## src/rtl/imem_loader.sv

```systemverilog
// Byte-stream to 32-bit word loader: packs little-endian bytes and writes them sequentially into instruction memory.
// Latency: a word is written in the cycle after its 4th (or last) byte is accepted; 5 cycles per word minimum.
// Backpressure: byte_ready_o drops during the write cycle and stays low once done or overflowed, until reset.
module imem_loader #(
    parameter int                AWIDTH    = 32,
    parameter int                DWIDTH    = 32,
    parameter logic [AWIDTH-1:0] BASE_ADDR = 32'h0100_0000,
    parameter int                MAX_WORDS = 1024
) (
    input  logic              clk,
    input  logic              rst,
    input  logic              byte_valid_i,
    input  logic [7:0]        byte_data_i,
    input  logic              byte_last_i,
    output logic              byte_ready_o,
    output logic [AWIDTH-1:0] addr_o,
    output logic [DWIDTH-1:0] data_o,
    output logic              write_en_o,
    output logic              read_en_o,
    output logic              busy_o,
    output logic              done_o,
    output logic              overflow_o,
    output logic [AWIDTH-1:0] word_count_o
);

    typedef enum logic [2:0] {
        S_IDLE    = 3'd0,
        S_COLLECT = 3'd1,
        S_WRITE   = 3'd2,
        S_DONE    = 3'd3,
        S_ERROR   = 3'd4
    } state_t;

    localparam logic [AWIDTH-1:0] MAX_W = AWIDTH'(MAX_WORDS);

    state_t              r_state;
    state_t              w_state_nxt;
    logic [1:0]          r_idx;
    logic [DWIDTH-1:0]   r_asm;
    logic [AWIDTH-1:0]   r_cnt;
    logic                r_last;
    logic                w_ready;
    logic                w_accept;
    logic                w_can_write;
    logic                w_wr;

    assign w_accept    = byte_valid_i && w_ready;
    assign w_can_write = (r_cnt < MAX_W);

    // State register; reset discards any partial word or pending write
    always_ff @(posedge clk) begin
        if (rst) begin
            r_state <= S_IDLE;
        end else begin
            r_state <= w_state_nxt;
        end
    end

    // Next-state and handshake decode
    always_comb begin
        w_state_nxt = r_state;
        w_ready     = 1'b0;
        w_wr        = 1'b0;
        case (r_state)
            S_IDLE: begin
                w_ready = 1'b1;
                if (w_accept) begin
                    w_state_nxt = byte_last_i ? S_WRITE : S_COLLECT;
                end
            end
            S_COLLECT: begin
                w_ready = 1'b1;
                if (w_accept && (byte_last_i || r_idx == 2'd3)) begin
                    w_state_nxt = S_WRITE;
                end
            end
            S_WRITE: begin
                if (w_can_write) begin
                    w_wr        = 1'b1;
                    w_state_nxt = r_last ? S_DONE : S_COLLECT;
                end else begin
                    w_state_nxt = S_ERROR;
                end
            end
            S_DONE:  w_state_nxt = S_DONE;
            S_ERROR: w_state_nxt = S_ERROR;
            default: w_state_nxt = S_IDLE;
        endcase
    end

    // Byte assembly, last-flag latch and word counter
    always_ff @(posedge clk) begin
        if (rst) begin
            r_idx  <= 2'd0;
            r_asm  <= '0;
            r_cnt  <= '0;
            r_last <= 1'b0;
        end else begin
            if (w_accept) begin
                r_asm[{r_idx, 3'b000} +: 8] <= byte_data_i;
                r_idx                       <= r_idx + 2'd1;
                if (byte_last_i) begin
                    r_last <= 1'b1;
                end
            end
            if (w_wr) begin
                r_cnt <= r_cnt + 1'b1;
                r_asm <= '0;
                r_idx <= 2'd0;
            end
        end
    end

    assign byte_ready_o = w_ready;
    assign write_en_o   = w_wr;
    // Address and data are forced to zero outside the write strobe
    assign addr_o       = w_wr ? (BASE_ADDR + (r_cnt << 2)) : '0;
    assign data_o       = w_wr ? r_asm : '0;
    assign read_en_o    = 1'b0;
    assign busy_o       = (r_state == S_COLLECT) || (r_state == S_WRITE);
    assign done_o       = (r_state == S_DONE);
    assign overflow_o   = (r_state == S_ERROR);
    assign word_count_o = r_cnt;

endmodule

```

## config.mk

```make
export PLATFORM = ihp-sg13g2
export DESIGN_NAME = imem_loader
export DESIGN_NICKNAME = d
export VERILOG_FILES = /design/src/rtl/imem_loader.sv
export SDC_FILE = /design/constraint.sdc
export NUM_CORES = 1
export LEC_CHECK = 0
export BUFFER_PORTS_ARGS = -buffer_cell sg13g2_buf_2
export CAP_MARGIN = 20
export CORE_ASPECT_RATIO = 0.6
export CORE_UTILIZATION = 31
export DETAILED_ROUTE_END_ITERATION = 10
export PLACE_DENSITY = 0.55
export SKIP_LAST_GASP = 1
export SYNTH_ARGS = -nofsm -noshare
export SYNTH_HDL_FRONTEND = slang
export SYNTH_SLANG_ARGS = --single-unit
```

## constraint.sdc

```tcl
create_clock -name clk -period 1.07 [get_ports clk]
set_input_delay 0.214 -clock clk [delete_from_list [all_inputs] [get_ports clk]]
set_output_delay 0.214 -clock clk [all_outputs]
set_load 0.005 [all_outputs]
```

==> results of run 1 <==
==> critical path, stage by stage (launching register included) <==
cell and delay (ns):
dfrbpq_2 0.18, nor4_2 0.15, nand4_1 0.16, buf_2 0.12, nor3_2 0.11, buf_2 0.15, buf_8 0.10, and2_1 0.08
buf_2 0.07
==> timing repair <==
| item | in CTS | in global routing |
|---|---|---|
| setup buffers | 21 | 9 |
| pin swaps | 20 | 13 |
| gates resized for setup | 38 | 13 |
| setup endpoints to repair | 96 | 96 |
==> sequential cells by signal (all words and copies together) (netlist names) <==
signal / count
r_asm: 32
r_idx: 2
r_last: 1
r_state: 3
word_count_o: 32
==> per-stage QoR <==
stage               std cells  TNS [ns]  setup slack, ns  total power [uW]
global route              654    -48.19           -0.722              7770
floorplan                 464     -2.52          -0.0488              3980
CTS                       648    -39.97           -0.623              7550
detailed placement        599    -23.29           -0.313              4160
global placement          599    -22.72           -0.299              4160
finish                    654    -34.54           -0.568              7520
==> routing by layer <==
| layer | up-vias | track usage, % |
|---|---|---|
| Metal1 | 1701 | - |
| Metal2 | 1261 | 13.8 |
| Metal3 | 18 | 11.4 |
| Metal4 | 0 | 0 |
| Metal5 | - | 0 |
==> cell families after synthesis <==
kind of cell / after synthesis / share of synthesized area [%]
AND/OR/NAND/NOR: 192 / 26.7
flip-flops: 70 / 53.3
buffers and inverters: 55 / 8.41
AO/OA/AOI/OAI: 43 / 8.61
XOR/XNOR: 12 / 2.71
other: 2 / 0.226
==> final cells by class <==
type                    count  area (um2)  area share (%)
tie cells                  92         668            6.81
inverters                  12        70.8           0.721
clock buffers              22         786            8.01
multi-input cells         247        2550            26.0
flip-flops and latches     70        3440            35.1
clock inverters            10        54.4           0.555
repair buffers            201        2240            22.8
==> synth_stat cells, types with 2 or more instances <==
| library cell | n | share of area, % |
|---|---|---|
| a21oi_1 | 8 | 1.1 |
| o21ai_1 | 5 | 0.71 |
| nor3_1 | 4 | 0.56 |
| nand2b_1 | 2 | 0.28 |
| nor4_1 | 7 | 1.2 |
| and2_1 | 45 | 6.4 |
| buf_16 | 3 | 2.1 |
| nand2_1 | 70 | 7.9 |
| nand4_1 | 6 | 1.0 |
| nor4_2 | 5 | 1.7 |
| nor2b_1 | 21 | 3.0 |
| buf_8 | 2 | 0.73 |
| dfrbpq_1 | 70 | 53 |
| nor3_2 | 3 | 0.76 |
| nand3_1 | 6 | 0.85 |
| a21oi_2 | 29 | 6.5 |
| nor2_2 | 2 | 0.34 |
| buf_2 | 5 | 0.71 |
| inv_1 | 12 | 1.0 |
| or2_1 | 3 | 0.42 |
| xnor2_1 | 12 | 2.7 |
| buf_1 | 32 | 3.6 |
| nor2_1 | 14 | 1.6 |
==> power by group <==
part / internal [uW] / total, uW / switching [uW]
clock network: 2310 / 3260 / 949
registers: 3630 / 3660 / 27.7
logic: 300 / 596 / 296
==> worst paths after layout <==
check              startpoint          to
min reg2reg            r_last      r_last
max reg2reg  word_count_o[18]  r_state[1]
max          word_count_o[18]   addr_o[6]
min            byte_data_i[7]   r_asm[23]
==> flow_metrics.env, run 1 <==
export IMPL_run_status="finished, violations left"
export IMPL_ant_nets=0
export IMPL_cp_start_kind="flop"
export IMPL_routed_wl_um=14800
export IMPL_holdWs_ns=0.128
export IMPL_violations="max-fanout violations, negative setup slack"
export IMPL_post_route_period_util_pct=153
export IMPL_design_area_um2=9810
export IMPL_timing_fmax_mhz=610
export IMPL_reg2reg_depth=9
export IMPL_end_kind="output pin"
export IMPL_routed_via_density=4.56
export IMPL_cts_root_buf="buf_8"
export IMPL_wl_metal4_um=84
export IMPL_dieArea_um2=32400
export IMPL_die_width_um=221
export IMPL_hold_depth=3
export IMPL_rsz0062_at_grt="yes"
export IMPL_fin_nets=653
export IMPL_maxUsedRoutingLayer="Metal4"
export IMPL_critPathMaxFanout=7
export IMPL_tap_cell_count=0
export IMPL_worstMarginPinSlew_ns=0.177
export IMPL_hold_buffers=0
export IMPL_clk_pin_slew_ns=0.03
export IMPL_hp_class="in -> reg"
export IMPL_grt_pass1_wl_um=22800
export IMPL_slew_viol_final=0
export IMPL_clockBufferDepth=2
export IMPL_drtPass1Iterations=4
export IMPL_grt_total_usage_pct=6.24
export IMPL_cts_htree_levels=4
export IMPL_cts_sinks=70
export IMPL_core_area_um2=20300
export IMPL_cap_violations=0
export IMPL_ys_flop_type="dfrbpq_1"
export IMPL_grt_pass1_vias=3400
export IMPL_grt_max_degree=17
export IMPL_power_leakage_uw=0.721
export IMPL_min_period_ns=1.64
export IMPL_drcViolationCount=0
export IMPL_ys_types=31
export IMPL_grt_antenna_before_repair=0
export IMPL_dpl_instance_area_um2=8400
export IMPL_start_util_pct=31.7
export IMPL_drt_metal2_wl_um=7590
export IMPL_drt_initial_drc_count=113
export IMPL_layout_commonest_cell="buf_2"
export IMPL_synth_seq_cells=70
export IMPL_antenna_cells=0
export IMPL_path_class="reg -> out"
export IMPL_syn_inst=374
export IMPL_syn_area_per_cell_um2=17.2
export IMPL_finClkSkew_ns=0.00423
export IMPL_ff2ff_setup_slack_ns=-0.30
export IMPL_fp_dieH_um=147
export IMPL_wl_metal3_um=7140
export IMPL_syn_area_um2=6430
export IMPL_drive_above_1_share_pct=32.0
export IMPL_setup_viol=93
export IMPL_fin_util_pct=48.3
export IMPL_vias=2980
export IMPL_tritoncts="built"
export IMPL_rows=29
export IMPL_area_delta_synth_final_pct=52.6
export IMPL_gp_congestion=0.508
export IMPL_numCtsBuffers=17
export IMPL_arrival_ns=1.42
export IMPL_mostFrequentLayoutCells="100 x buf_2, 75 x buf_1, 70 x tiehi"
export IMPL_wire_per_inst_um=22.6
export IMPL_port_buffers=91
export IMPL_vdd_drop_max_uv=9860
export IMPL_fanout_violations=1
export IMPL_synth_seq_area_share_pct=53.3
export IMPL_fin_ws_ns=-0.568
export IMPL_place_hpwl_um=11600
export IMPL_worstPathRequired_ns=0.86
export IMPL_powerDensity_nw_per_um2=767
export IMPL_hold_violations=0
export IMPL_gr_total_overflow=0
export IMPL_slew_headroom_pct=92.9
export IMPL_io_pins=114
export IMPL_n_fill_cell=1243
export IMPL_insertion_delay_ns=0.29
export IMPL_yosysWarnings=1
No activity file was read; power rests on OpenSTA's default activity.
==> run 2, diff against run 1 <==
--- a/config.mk
+++ b/config.mk
@@ -10,7 +10,7 @@
 export CORE_ASPECT_RATIO = 0.6
 export CORE_UTILIZATION = 31
 export DETAILED_ROUTE_END_ITERATION = 10
-export PLACE_DENSITY = 0.55
+export PLACE_DENSITY = 0.53
 export SKIP_LAST_GASP = 1
 export SYNTH_ARGS = -nofsm -noshare
 export SYNTH_HDL_FRONTEND = slang
==> constraint.sdc (replaced) <==
create_clock -name clk -period 1.6 [get_ports clk]
set_input_delay 0.32 -clock clk [delete_from_list [all_inputs] [get_ports clk]]
set_output_delay 0.32 -clock clk [all_outputs]
set_load 0.005 [all_outputs]
==> run 2 against run 1 <==
The run still ends with max-fanout violations, negative setup slack unresolved. Worst setup slack improved by 0.45 ns. Via count decreased by 5.9%. Global-route usage down 0.35 points. Total power decreased by 35%. Critical path depth stayed put. Clock-buffer cell count down 5. Combinational power shrank 53%. Largest power group unchanged.
==> flow_metrics.env, run 2 (synthesized netlist as in run 1, its figures left out) <==
export IMPL_run_status="finished, violations left"
export IMPL_violations="max-fanout violations, negative setup slack"
export IMPL_gr_total_overflow=0
export IMPL_vdd_drop_max_uv=4970
export IMPL_cap_violations=0
export IMPL_fp_dieH_um=147
export IMPL_multi_input_area_um2=2440
export IMPL_grt_total_usage_pct=5.89
export IMPL_layout_commonest_cell="buf_2"
export IMPL_start_util_pct=31.7
export IMPL_drtPass1Iterations=4
export IMPL_io_pins=114
export IMPL_holdWs_ns=0.204
export IMPL_routed_via_density=4.82
export IMPL_cp_start_kind="flop"
export IMPL_insertion_delay_ns=0.29
export IMPL_min_period_ns=1.72
export IMPL_power_uw=4870
export IMPL_worstMarginPinSlew_ns=0.354
export IMPL_grt_max_degree=17
export IMPL_worstPathRequired_ns=1.28
export IMPL_cts_root_buf="buf_8"
export IMPL_stdcell_count=582
export IMPL_drcViolationCount=0
export IMPL_grt_pass1_vias=3083
export IMPL_critPathMaxFanout=8
export IMPL_n_fill_cell=1297
export IMPL_fin_nets=586
export IMPL_slew_headroom_pct=85.9
export IMPL_path_class="reg -> out"
export IMPL_cts_sinks=70
export IMPL_place_hpwl_um=11100
export IMPL_setup_viol=43
export IMPL_timing_fmax_mhz=582
export IMPL_ant_nets=0
export IMPL_clk_pin_slew_ns=0.03
export IMPL_port_buffers=91
export IMPL_gp_congestion=0.494
export IMPL_fanout_violations=1
export IMPL_dieArea_um2=32400
export IMPL_grt_pass1_wl_um=21300
export IMPL_drive_above_1_share_pct=29.4
export IMPL_power_leakage_uw=0.770
export IMPL_rows=29
export IMPL_drt_initial_drc_count=77
export IMPL_area_delta_synth_final_pct=35.8
export IMPL_end_kind="output pin"
export IMPL_slew_viol_final=0
export IMPL_mostFrequentLayoutCells="98 x buf_2, 70 x nand2_1, 70 x tiehi"
export IMPL_fin_ws_ns=-0.119
export IMPL_grt_antenna_before_repair=0
export IMPL_cts_htree_levels=4
export IMPL_core_area_um2=20300
export IMPL_tritoncts="built"
export IMPL_rsz0062_at_grt="yes"
export IMPL_die_width_um=221
export IMPL_powerDensity_nw_per_um2=557
export IMPL_vias=2805
export IMPL_antenna_cells=0
export IMPL_dp_cells=546
export IMPL_seqCellArea_um2=3440
export IMPL_hp_class="in -> reg"
export IMPL_post_route_period_util_pct=107
export IMPL_numCtsBuffers=17
export IMPL_wire_per_inst_um=24.0
export IMPL_tap_cell_count=0
export IMPL_hold_violations=0
export IMPL_arrival_ns=1.40
export IMPL_hold_buffers=0
export IMPL_clockBufferDepth=2
export IMPL_routed_wl_um=14000
export IMPL_finClkSkew_ns=0.00445
[run 2: cell types whose count changed in the layout (fill, tap and decap cells not counted), moves of 2 or more]
cell and change:
a21oi_1 +3, a21oi_2 -3, buf_1 -48, buf_16 -5, buf_2 -2, buf_4 -3
buf_8 -14, nor3_1 +4, nor3_2 -4, nor4_1 +5, nor4_2 -5
[run 2: cell type report]
cell class	count	share of cell area, %
inverter	12	0.748
sequential	70	39.4
tie	92	7.65
clock inverter	10	0.623
clock buffer	17	8.58
multi-input combinational	247	28.0
timing repair buffer	134	15.0
[run 2: power breakdown]
part           switching, uW  internal (uW)  total (uW)
Sequential              20.5           2430        2450
Clock                    623           1510        2140
Combinational            171            109         281
Total                    815           4050        4870
[run 2: worst paths after layout]
check	slack [ns]	to	depth (start not counted)	from
setup reg to reg	0.18	r_idx[1]	8	word_count_o[18]
hold / removal	0.20	word_count_o[12]	2	rst
setup / recovery	-0.12	data_o[1]	8	word_count_o[18]
hold reg to reg	0.29	word_count_o[19]	1	word_count_o[19]
[run 2: critical path: stages (launching register included)]
cell      delay (ns)
dfrbpq_2        0.19
nor4_2          0.15
nand4_1         0.14
buf_2           0.12
nor3_2          0.12
buf_8           0.14
buf_8           0.08
and2_1          0.09
buf_2           0.08
[run 2: timing repair]
item | in CTS | in global routing
setup buffers | 9 | 1
setup endpoints to repair | 44 | 48
cloned | 0 | 0
pin swaps | 5 | 5
gates resized for setup | 21 | 5
[run 2: per-layer routing]
| layer | track usage, % | vias up | wire (um) |
|---|---|---|---|
| Metal4 | 0 | 0 | 52 |
| Metal5 | 0 | - | 0 |
| Metal1 | - | 1567 | - |
| Metal2 | 13.3 | 1230 | 7090 |
| Metal3 | 10.5 | 8 | 6830 |
[run 2: stage by stage]
step	util [%]	worst slack (ns)	area (um2)	TNS, ns
finish	43.0	-0.119	8730	-4.30
CTS	43.0	-0.176	8730	-6.63
detailed placement	38.0	0.0689	7710	0
global route	43.0	-0.259	8730	-10.20
global placement	38.0	0.0841	7710	0
floorplan	-	0.332	7080	0
